**config.mk**
```make
export PLATFORM = ihp-sg13g2
export DESIGN_NAME = cpu_axi_master
export DESIGN_NICKNAME = d
export VERILOG_FILES = /design/src/rtl/cpu_axi_master_pkg.sv /design/src/rtl/cpu_axi_master.sv
export SDC_FILE = /design/constraint.sdc
export NUM_CORES = 1
export LEC_CHECK = 0
export ABC_AREA = 0
export ABC_CLOCK_PERIOD_IN_PS = 2320
export BUFFER_PORTS_ARGS = -buffer_cell sg13g2_buf_1
export CORE_MARGIN = 25
export CORE_UTILIZATION = 47
export CTS_CLUSTER_SIZE = 5
export DETAILED_ROUTE_END_ITERATION = 7
export PLACE_DENSITY = 0.86
export SYNTH_ARGS = -nofsm -noshare
export SYNTH_HDL_FRONTEND = slang
export SYNTH_SLANG_ARGS = --single-unit
```
**constraint.sdc**
```tcl
create_clock -name clk -period 2.32 [get_ports clk]
set_input_delay 0.232 -clock clk [delete_from_list [all_inputs] [get_ports clk]]
set_output_delay 0.232 -clock clk [all_outputs]
set_load 0.01 [all_outputs]
```
**src/rtl/cpu_axi_master_pkg.sv**
```systemverilog
// cpu_axi_master_pkg: AXI bus widths and protocol encodings shared by the
// core-side AXI master and its environment.
package cpu_axi_master_pkg;
    localparam int AXI_ID_BITS   = 4;
    localparam int AXI_ADDR_BITS = 32;
    localparam int AXI_DATA_BITS = 32;
    localparam int AXI_LEN_BITS  = 4;
    localparam int AXI_SIZE_BITS = 3;
    localparam int AXI_STRB_BITS = AXI_DATA_BITS / 8;

    localparam logic [1:0] AXI_RESP_OKAY   = 2'b00;
    localparam logic [1:0] AXI_RESP_EXOKAY = 2'b01;
    localparam logic [1:0] AXI_RESP_SLVERR = 2'b10;
    localparam logic [1:0] AXI_RESP_DECERR = 2'b11;

    localparam logic [1:0]               AXI_BURST_INC = 2'b01;
    localparam logic [AXI_SIZE_BITS-1:0] AXI_SIZE_WORD = 3'b010;
endpackage

```
**src/rtl/cpu_axi_master.sv**
```systemverilog
// cpu_axi_master: turns core requests into one INCR read burst (1-16 beats)
// or a single-beat strobed write on an AXI master port.
module cpu_axi_master
    import cpu_axi_master_pkg::*;
#(
    parameter logic [AXI_ID_BITS-1:0] MASTER_ID = 4'd0
) (
    input  logic                     clk,
    input  logic                     rst,
    input  logic                     req_valid,
    output logic                     req_ready,
    input  logic                     req_write,
    input  logic [31:0]              req_addr,
    input  logic [3:0]               req_len,
    input  logic [31:0]              req_wdata,
    input  logic [3:0]               req_wstrb,
    output logic                     rd_valid,
    output logic [31:0]              rd_data,
    output logic                     rd_last,
    output logic                     rd_err,
    output logic                     wr_done,
    output logic                     wr_err,
    output logic [AXI_ID_BITS-1:0]   ARID_M,
    output logic [AXI_ADDR_BITS-1:0] ARADDR_M,
    output logic [AXI_LEN_BITS-1:0]  ARLEN_M,
    output logic [AXI_SIZE_BITS-1:0] ARSIZE_M,
    output logic [1:0]               ARBURST_M,
    output logic                     ARVALID_M,
    input  logic                     ARREADY_M,
    input  logic [AXI_ID_BITS-1:0]   RID_M,
    input  logic [AXI_DATA_BITS-1:0] RDATA_M,
    input  logic [1:0]               RRESP_M,
    input  logic                     RLAST_M,
    input  logic                     RVALID_M,
    output logic                     RREADY_M,
    output logic [AXI_ID_BITS-1:0]   AWID_M,
    output logic [AXI_ADDR_BITS-1:0] AWADDR_M,
    output logic [AXI_LEN_BITS-1:0]  AWLEN_M,
    output logic [AXI_SIZE_BITS-1:0] AWSIZE_M,
    output logic [1:0]               AWBURST_M,
    output logic                     AWVALID_M,
    input  logic                     AWREADY_M,
    output logic [AXI_DATA_BITS-1:0] WDATA_M,
    output logic [AXI_STRB_BITS-1:0] WSTRB_M,
    output logic                     WLAST_M,
    output logic                     WVALID_M,
    input  logic                     WREADY_M,
    input  logic [AXI_ID_BITS-1:0]   BID_M,
    input  logic [1:0]               BRESP_M,
    input  logic                     BVALID_M,
    output logic                     BREADY_M
);
    typedef enum logic [2:0] {S_IDLE, S_AR, S_R, S_WR, S_B} state_e;

    typedef struct packed {
        logic [31:0] addr;
        logic [3:0]  len;
        logic [31:0] wdata;
        logic [3:0]  wstrb;
    } req_t;

    state_e     state_q, state_d;
    req_t       req_q, req_d;
    logic [4:0] cnt_q, cnt_d, cnt_inc;
    logic       aw_done_q, aw_done_d, w_done_q, w_done_d;

    // Address/data fields come straight from the latched request so they stay
    // stable for as long as the matching VALID is high.
    assign ARID_M    = MASTER_ID;
    assign ARADDR_M  = req_q.addr;
    assign ARLEN_M   = req_q.len;
    assign ARSIZE_M  = AXI_SIZE_WORD;
    assign ARBURST_M = AXI_BURST_INC;
    assign AWID_M    = MASTER_ID;
    assign AWADDR_M  = req_q.addr;
    assign AWLEN_M   = '0;
    assign AWSIZE_M  = AXI_SIZE_WORD;
    assign AWBURST_M = AXI_BURST_INC;
    assign WDATA_M   = req_q.wdata;
    assign WSTRB_M   = req_q.wstrb;
    assign WLAST_M   = 1'b1;

    always_comb begin
        state_d   = state_q;
        req_d     = req_q;
        cnt_d     = cnt_q;
        aw_done_d = aw_done_q;
        w_done_d  = w_done_q;
        req_ready = 1'b0;
        ARVALID_M = 1'b0;
        RREADY_M  = 1'b0;
        AWVALID_M = 1'b0;
        WVALID_M  = 1'b0;
        BREADY_M  = 1'b0;
        rd_valid  = 1'b0;
        rd_data   = '0;
        rd_last   = 1'b0;
        rd_err    = 1'b0;
        wr_done   = 1'b0;
        wr_err    = 1'b0;
        // Saturate so an overlong slave burst cannot wrap back to a valid count.
        cnt_inc   = (cnt_q == 5'd31) ? cnt_q : cnt_q + 5'd1;
        unique case (state_q)
            S_IDLE: begin
                req_ready = 1'b1;
                if (req_valid) begin
                    req_d     = '{addr: {req_addr[31:2], 2'b00}, len: req_len,
                                  wdata: req_wdata, wstrb: req_wstrb};
                    cnt_d     = '0;
                    aw_done_d = 1'b0;
                    w_done_d  = 1'b0;
                    state_d   = req_write ? S_WR : S_AR;
                end
            end
            S_AR: begin
                ARVALID_M = 1'b1;
                state_d   = ARREADY_M ? S_R : S_AR;
            end
            S_R: begin
                RREADY_M = 1'b1;
                if (RVALID_M) begin
                    rd_valid = 1'b1;
                    rd_data  = RDATA_M;
                    rd_last  = RLAST_M;
                    cnt_d    = cnt_inc;
                    rd_err   = (RRESP_M != AXI_RESP_OKAY) || (RID_M != MASTER_ID) ||
                               (RLAST_M && cnt_inc != {1'b0, req_q.len} + 5'd1);
                    state_d  = RLAST_M ? S_IDLE : S_R;
                end
            end
            S_WR: begin
                AWVALID_M = !aw_done_q;
                WVALID_M  = !w_done_q;
                aw_done_d = aw_done_q || AWREADY_M;
                w_done_d  = w_done_q || WREADY_M;
                state_d   = (aw_done_d && w_done_d) ? S_B : S_WR;
            end
            S_B: begin
                BREADY_M = 1'b1;
                if (BVALID_M) begin
                    wr_done = 1'b1;
                    wr_err  = (BRESP_M != AXI_RESP_OKAY) || (BID_M != MASTER_ID);
                    state_d = S_IDLE;
                end
            end
            default: state_d = S_IDLE;
        endcase
    end

    always_ff @(posedge clk or negedge rst) begin
        if (!rst) begin
            state_q   <= S_IDLE;
            req_q     <= '0;
            cnt_q     <= '0;
            aw_done_q <= 1'b0;
            w_done_q  <= 1'b0;
        end else begin
            state_q   <= state_d;
            req_q     <= req_d;
            cnt_q     <= cnt_d;
            aw_done_q <= aw_done_d;
            w_done_q  <= w_done_d;
        end
    end
endmodule

```
==> results of run 1 <==
[path summary, 6_finish.rpt]
kind	startpoint	to	slack [ns]	cells past startpoint
max	ARLEN_M[1]	rd_err	0.50	8
min	req_len[3]	ARLEN_M[3]	0.05	3
max reg2reg	state_q[0]	ARADDR_M[27]	0.97	6
min reg2reg	WDATA_M[26]	WDATA_M[26]	0.32	1
max in group asynchronous	rst	WDATA_M[18]	1.52	4
min in group asynchronous	rst	ARADDR_M[24]	0.33	2
[cell type report]
| cell class | count | area (µm²) |
|---|---|---|
| fillers | 750 | 5612 |
| flip-flops and latches | 80 | 3919 |
| multi-input cells | 200 | 2526 |
| repair buffers | 298 | 2170 |
| clock buffers | 17 | 391.9 |
| tie cells | 27 | 196.0 |
| inverters | 9 | 48.99 |
[metrics by stage]
step / util (%) / std cells / worst slack, ns / total power, mW / hold slack [ns]
4_1_cts: 62.24 / 631 / 0.4931 / 5.941 / 0.03938
3_3_place_gp: 59.61 / 614 / 0.8779 / 4.981 / 0.3072
5_1_grt: 62.24 / 631 / 0.3153 / 6.211 / 0.02822
6_report: 62.24 / 631 / 0.5010 / 5.890 / 0.05464
2_1_floorplan: - / 391 / 1.138 / 4.330 / 0.2897
3_5_place_dp: 59.61 / 614 / 0.8602 / 5.056 / 0.3081
[registers in the layout, indices dropped and copies added, names as in the netlist]
signal,count
ARADDR_M,30
ARLEN_M,4
w_done_q,1
cnt_q,5
WSTRB_M,4
aw_done_q,1
WDATA_M,32
state_q,3
[critical path: cells and delay by family (launching register included)]
kind / cells / cell delay [ns]
AOI/OAI and AO/OA: 2 / 0.31
and+or+nand+nor: 3 / 0.30
DFF: 1 / 0.20
buffers and inverters: 2 / 0.26
xor gates and xnor gates: 1 / 0.17
[report_power, final]
part | internal [mW] | switching, mW
clock | 0.520 | 0.350
combinational | 0.934 | 1.02
sequential | 2.79 | 0.276
total | 4.24 | 1.65
[cell families (layout without fill, tap and decap cells)]
logic type / count (synthesis) / in the layout / share of synthesized area [%]
flip-flops: 80 / 80 / 54.50
multiplexers: 69 / 69 / 17.41
buffers and inverters: 84 / 324 / 10.17
other: 2 / 27 / 0.2019
AND/OR/NAND/NOR: 88 / 88 / 11.46
AO/OA/AOI/OAI: 40 / 40 / 5.651
XOR/XNOR: 3 / 3 / 0.6056
[metal layers]
metal,track usage (%),up-vias
Metal1,-,1763
Metal2,21.81,1513
Metal3,14.80,36
Metal4,0,0
Metal5,0,-
[layout by cell type (no fill, tap or decap), types with 3 or more instances in the layout]
master	n
sg13g2_tiehi	5
sg13g2_inv_1	9
sg13g2_a221oi_1	6
sg13g2_tielo	22
sg13g2_buf_1	297
sg13g2_nand2b_1	3
sg13g2_and3_1	3
sg13g2_nand3_1	3
sg13g2_dfrbpq_1	80
sg13g2_nand2_1	8
sg13g2_and2_1	37
sg13g2_nor2_1	8
sg13g2_mux2_1	69
sg13g2_a21oi_1	16
sg13g2_o21ai_1	14
sg13g2_buf_8	16
sg13g2_nor3_1	8
==> results by stage, run 1 <==
Drt:
- Routed signal wires occupy layers up through Metal4.
- The count of nets left with antenna violations once routing finished came out at 0.
- The number of violations reported at the end of detailed-routing iteration 0 is 160.
- Dividing the detail-routed wire length by the instance count gives 32.10 µm.
- The routed length on Metal4 is 163 µm.
- Before antenna repair, the detailed router went through 4 iterations.
- Summing over every cut layer, the via total after detailed routing is 3312.
- The post-detailed-route DRC marker count is 0.
- The per-cell via count in the routed design is 5.249.
- The detailed router put a total of 10380 µm of wire on Metal2.
- Wires add up to 20250 µm.
- The total length of routed Metal3 wires is 9716 µm.

Floorplanning:
- The total number of tap cells is 0.
- Measured along the y axis, the die boundary spans 173.7 µm.
- The top-level I/O count is 296.
- The initial standard-cell utilization of the core is 48.38%.
- The cell row count is 32.
- The die covers 30170 µm².
- The core region is 14860 µm².
- The die is 173.7 µm wide.

Outcome:
- The checks that failed: max-fanout violations.
- The run finished, with violations left.

Timing:
- The final number of hold-violating endpoints came to 0.
- Setup violations remaining at the end of the flow were counted as 0.
- The number of max-fanout violations in the final report is 1.
- The worst max-slew margin expressed relative to the limit is 91.00%.
- Setup repair after global routing left no endpoint under its margin.
- Counting I/O delays and the setup requirement, the final critical path takes 1.819 ns.
- Across the routed clock network, the largest skew measured is 0.003107 ns.
- The final-layout setup total negative slack is 0 ns.
- The final period utilization is 78.40%.
- The final max-slew violation count came to 0.
- For the pin with the worst max-slew slack, the measured transition is 0.2258 ns.
- Derived from the worst setup path, the maximum achievable clock frequency is 549.8 MHz.

Global route:
- The total routing usage reported by global routing is 8.968%.
- The maximum number of pins on one net before global-route repair is 17.
- The number of global-route vias before repair is 3596.
- The global-route wire length before repair is 29560 µm.
- The global-route congestion overflow total is 0.
- The number of antenna violations at the first check in global routing was 0.

Layout:
- The fraction of final layout cells sized beyond drive strength 1 is 3.803%.
- At the end of the flow, the number of nets in the layout was 759.
- The finished cells cover 9252 µm².
- Compared with the post-synthesis result, the final layout area differs by 28.67%.
- The number of antenna diodes in the final layout is 0.

Power and ir drop:
- The peak ir drop on the vdd network is 14.32 mV.
- The static leakage is 409.5 nW.
- In this run the power density over the cells is 636.7 nW/µm².

Synthesis:
- For this run, the register share of the synthesized area comes to 54.50%.
- The number of warning messages in the yosys log is 1.
- Summed over its instances, the top area cell type makes up 54.50% of the synthesized netlist area.
- Sorting the synthesized cells by area gives the leading types as sg13g2_dfrbpq_1, sg13g2_mux2_1, sg13g2_buf_1, sg13g2_and2_1, sg13g2_a21oi_1.
- The synthesized design spends more area on one cell type than any other, namely sg13g2_dfrbpq_1.
- The average footprint of a synthesized cell is 19.65 µm².
- The mapped netlist covers 7190 µm².
- The count of state elements after synthesis is 80.
- The cell count after synthesis came out at 366.
- The most common cell in the synthesized netlist is sg13g2_dfrbpq_1.
- The prevailing post-synth register cell is sg13g2_dfrbpq_1.
- Ranked by instance count, the synthesized netlist is headed by sg13g2_dfrbpq_1, sg13g2_mux2_1, sg13g2_buf_1.
- Synthesis instantiated 35 different standard cells from the library.

Placed design:
- The total placed instance area is 8860 µm².
- The routability-driven placement congestion ratio is 0.6561.
- The number of input and output port buffers inserted is 266.
- The half-perimeter wire length of the detailed placement result is 17680 µm.

Clock tree:
- The tree is rooted in a sg13g2_buf_4.
- Counting along the longest clock path gives a buffer depth of 2.
- CTS built an H-tree with a depth of 4.
- The number of gates resized after CTS was 0.
- Clock-pin slew was measured on the worst setup and hold paths at 0.03 ns.
- The TritonCTS clock tree is done.
- The tree built by TritonCTS fans out to 80 sinks.
- The count of hold buffers inserted by post-cts repair is 0.
- In this run, CTS created clock tree buffers numbering 17.
- The insertion delay to the later sink of the worst-skew pair is 0.34 ns.
- The post-CTS setup repair buffer count is 0.

Worst setup path:
- The cell that appears most often on the critical path is sg13g2_buf_1.
- The capturing element type of the critical path is an output port.
- The top fanout value on the critical path is 7.
- The data arrival time of the critical path is 1.59 ns.
- Traced cell by cell, the critical path runs through buf_1, nand2_2, xnor2_1, a221oi_1, or3_1, nand3_1, a21oi_1, buf_1.
- On the critical path, the stage with the largest delay is an instance of sg13g2_a221oi_1.
- For the worst setup path, the data required time is 2.09 ns.
- The kind of start point of the critical path is a register.
- The start-to-end type of the worst setup path is reg2out.
- In this design, the stage delay of the slowest critical-path cell is 0.21 ns.

Job:
- Across the run, the number of max-cap violations was 0.

Min path:
- The path type of the worst min-delay path is in2reg.
No activity file was read; power rests on OpenSTA's default activity.
==> run 2: changes to the inputs <==
Settings changed: ABC_CLOCK_PERIOD_IN_PS 2320 to 1700, CORE_UTILIZATION 47 to 44, PLACE_DENSITY 0.86 to 0.81.
Clock period 2.32 ns to 1.7 ns, I/O delays scaled along.
==> run 2 against run 1 <==
  * The flow still finishes with violations (max-fanout violations)
  * Setup slack lost 0.44 ns
  * Wire length is 2.3% higher
  * Clock-buffer cell count unchanged
  * Cell count up 4.0%
  * First-iteration DRC count up 19%
  * Clock power increased by 34%
  * Total power increased by 39%
  * Worst hold slack got worse by 0.025 ns
  * Critical path depth up 10
  * Sequential share of layout area shrank 1.1 points
  * Critical path type is now reg2reg
  * Critical endpoint is now cnt_q[1]
  * Highest routed layer unchanged
==> results by stage, run 2 (synthesis gave the netlist of run 1 again) <==
Outcome:
- The run finished, with violations left.
- The final reports fail on max-fanout violations.

Worst setup path:
- For the worst setup path, the data required time is 1.89 ns.
- The capturing element type of the critical path is a register.
- Walking the worst path, the cells encountered are nor2_2, buf_1, buf_1, buf_1, buf_1, buf_1, buf_1, buf_1, buf_1, buf_1, buf_1, buf_1, buf_1, buf_1, buf_1, buf_1, buf_1, a221oi_1.
- The kind of start point of the critical path is a register.
- The start-to-end type of the worst setup path is reg2reg.
- The highest-delay cell along the critical path is sg13g2_dfrbpq_2.
- Along the worst path, the maximum fanout reaches 7.
- Counting stages on the worst path, the most repeated cell is sg13g2_buf_1.
- Data on the critical path arrives at its endpoint at 1.83 ns.
- The delay of the slowest cell on the worst path is 0.21 ns.

Drt:
- The per-cell via count in the routed design is 5.258.
- The number of violations reported at the end of detailed-routing iteration 0 is 190.
- The post-detailed-routing wire length is 20720 µm.
- After detailed routing, the average wire length per cell comes to 31.59 µm.
- The number of vias in the routed layout is 3449.
- The post-detailed-route DRC marker count is 0.
- The first TritonRoute pass finished after 4 iterations.
- The number of nets with antenna violations after routing is 0.

Global route:
- The maximum number of pins on one net before global-route repair is 17.
- The number of antenna violations at the first check in global routing is 0.
- The total routing usage reported by global routing is 8.542%.
- The global-route congestion overflow total is 0.
- The number of global-route vias before repair is 3555.
- The first global-routing pass estimated 28860 µm of wire.

Timing:
- The worst hold margin is 0.02917 ns.
- For the pin with the worst max-slew slack, the measured transition is 0.2309 ns.
- For this run, the top clock speed supported by timing is 608.9 MHz.
- Headroom to the max-slew limit came out at 90.79%.
- The smallest setup slack after layout is 0.05768 ns.
- The final number of hold-violating endpoints was 0.
- The number of max-fanout violations in the final report is 1.
- Dividing the final minimum period by the clock period gives 96.61%.
- Summed over all failing endpoints, the final setup total negative slack is 0 ns.
- The total setup violations reported at the end of the flow is 0.
- The time the final worst path needs with I/O delays and setup is 1.642 ns.
- Between clock sinks in the finished design, the worst skew comes to 0.003304 ns.
- The final max-slew violation count is 0.

Layout:
- The most common cell after layout, fill and taps aside is sg13g2_buf_1.
- The filler cell count in the final layout is 806.
- The growth of design area from synthesis to finish is 32.12%.
- The fraction of final layout cells sized beyond drive strength 1 is 5.335%.
- The area of all placed cells without fillers is 9500 µm².
- The post-layout net count is 784.
- Cells fill 59.87% of the core in the end.
- The flip-flop count of the largest register after layout is 32.
- Leaving out fill and tap cells, the most frequent cells in the layout are sg13g2_buf_1, sg13g2_dfrbpq_1, sg13g2_mux2_1.
- 0 antenna diodes ended up in the layout.
- The non-filler instance count after layout is 656.

Floorplanning:
- The initial standard-cell utilization of the core is 45.32%.
- The overall die height is 177.8 µm.
- The core outline area is 15870 µm².
- The cell row count is 33.
- The flow inserted 0 tap cells.
- The die covers 31630 µm².
- The top-level I/O count is 296.
- The x dimension of the die is 177.8 µm.

Placed design:
- The congestion estimate from routability-driven global placement came to 0.6482.
- Counting tap cells, the placed design contains a total of 619 instances.
- OpenSTA, run right after detailed placement, puts the worst setup slack at 0.3708 ns.
- After detailed placement, the total cell area comes to 8914 µm².
- The number of input and output port buffers inserted is 266.
- The wire-length estimate of the detail-placed layout is 17900 µm.

Power and ir drop:
- The total power is 8.165 mW.
- The clock network is responsible for 14.3% of the overall power.
- The fraction of power consumed by sequential logic is 51.1%.
- The cell-internal power is 5.894 mW.
- Of the total power, the share spent switching nets is 27.81%.
- The static leakage is 462.9 nW.
- The proportion of power drawn by combinational gates is 34.6%.
- The switching component of the power is 2.270 mW.
- For this design the ratio of total power to cell area is 859.4 nW/µm².
- The peak ir drop on the vdd network is 14.82 mV.

Clock tree:
- TritonCTS built the clock tree.
- The insertion delay to the later sink of the worst-skew pair is 0.33 ns.
- CTS saw 80 sinks.
- Buffers inserted during clock tree synthesis total 17.
- The buffer cell driving the clock tree root is sg13g2_buf_4.
- No sink is reached through more buffers than the 2 on the longest clock path.
- The clock tree synthesis step divided the H-tree into 4 levels.
- The clock transition at the registers of the reported paths is 0.03 ns.

Job:
- The number of maximum-capacitance violations is 0.

Min path:
- In this run the worst hold path is classified as in2reg.
-- run 2: cell types whose count changed in the layout (fill, tap and decap cells not counted) --
cell and delta:
sg13g2_and2_1 -1, sg13g2_and2_2 +1, sg13g2_buf_1 +14, sg13g2_buf_2 +6
sg13g2_buf_4 +1, sg13g2_buf_8 +1, sg13g2_dfrbpq_1 -2, sg13g2_dfrbpq_2 +2
sg13g2_dlygate4sd3_1 +3
-- run 2: path summary, 6_finish.rpt --
path	startpoint	end	slack, ns	cells past startpoint
worst min register to register	WDATA_M[4]	WDATA_M[4]	0.32	1
max in group asynchronous	rst	state_q[1]	1.10	3
min in group asynchronous	rst	ARADDR_M[13]	0.15	1
worst min-delay path	req_addr[23]	ARADDR_M[23]	0.03	2
worst max-delay path	state_q[0]	cnt_q[1]	0.06	18
worst max register to register	state_q[0]	cnt_q[1]	0.06	18
-- run 2: area by class of cell --
class | count | area, µm² | share of cell area, %
timing repair buffer | 323 | 2413 | 25.40
clock buffer | 17 | 391.9 | 4.125
sequential | 80 | 3923 | 41.29
tie | 27 | 196.0 | 2.063
inverter | 9 | 48.99 | 0.5157
multi-input combinational | 200 | 2527 | 26.60
-- run 2: worst max-delay path, delay by kind of cell (launching register included) --
kind	cells	cell delay, ns
compound gates	1	0.07
flops	1	0.21
simple gates	1	0.13
buf+inv	16	1.10
-- run 2: power by group through the flow --
stage	registers (mW)	clock network, mW	logic, mW
final	4.17	1.17	2.82
after global routing	4.26	1.28	3.08
after global placement	4.17	0	2.66
after floorplan	4.31	0	1.60
after detailed placement	4.20	0	2.72
after CTS	4.18	1.20	2.74
-- run 2: routing by layer --
metal | routed length (µm) | vias to the layer above | GRT usage [%]
Metal2 | 10370 | 1572 | 20.54
Metal4 | 407 | 0 | 0
Metal5 | 0 | - | 0
Metal1 | - | 1814 | -
Metal3 | 9947 | 63 | 14.30
-- run 2: timing repair --
item,in CTS,in global routing
endpoints found under the setup margin,0,16
hold endpoints to repair,1,2
gates resized for setup,0,10
hold buffers,1,2
setup buffers,0,17
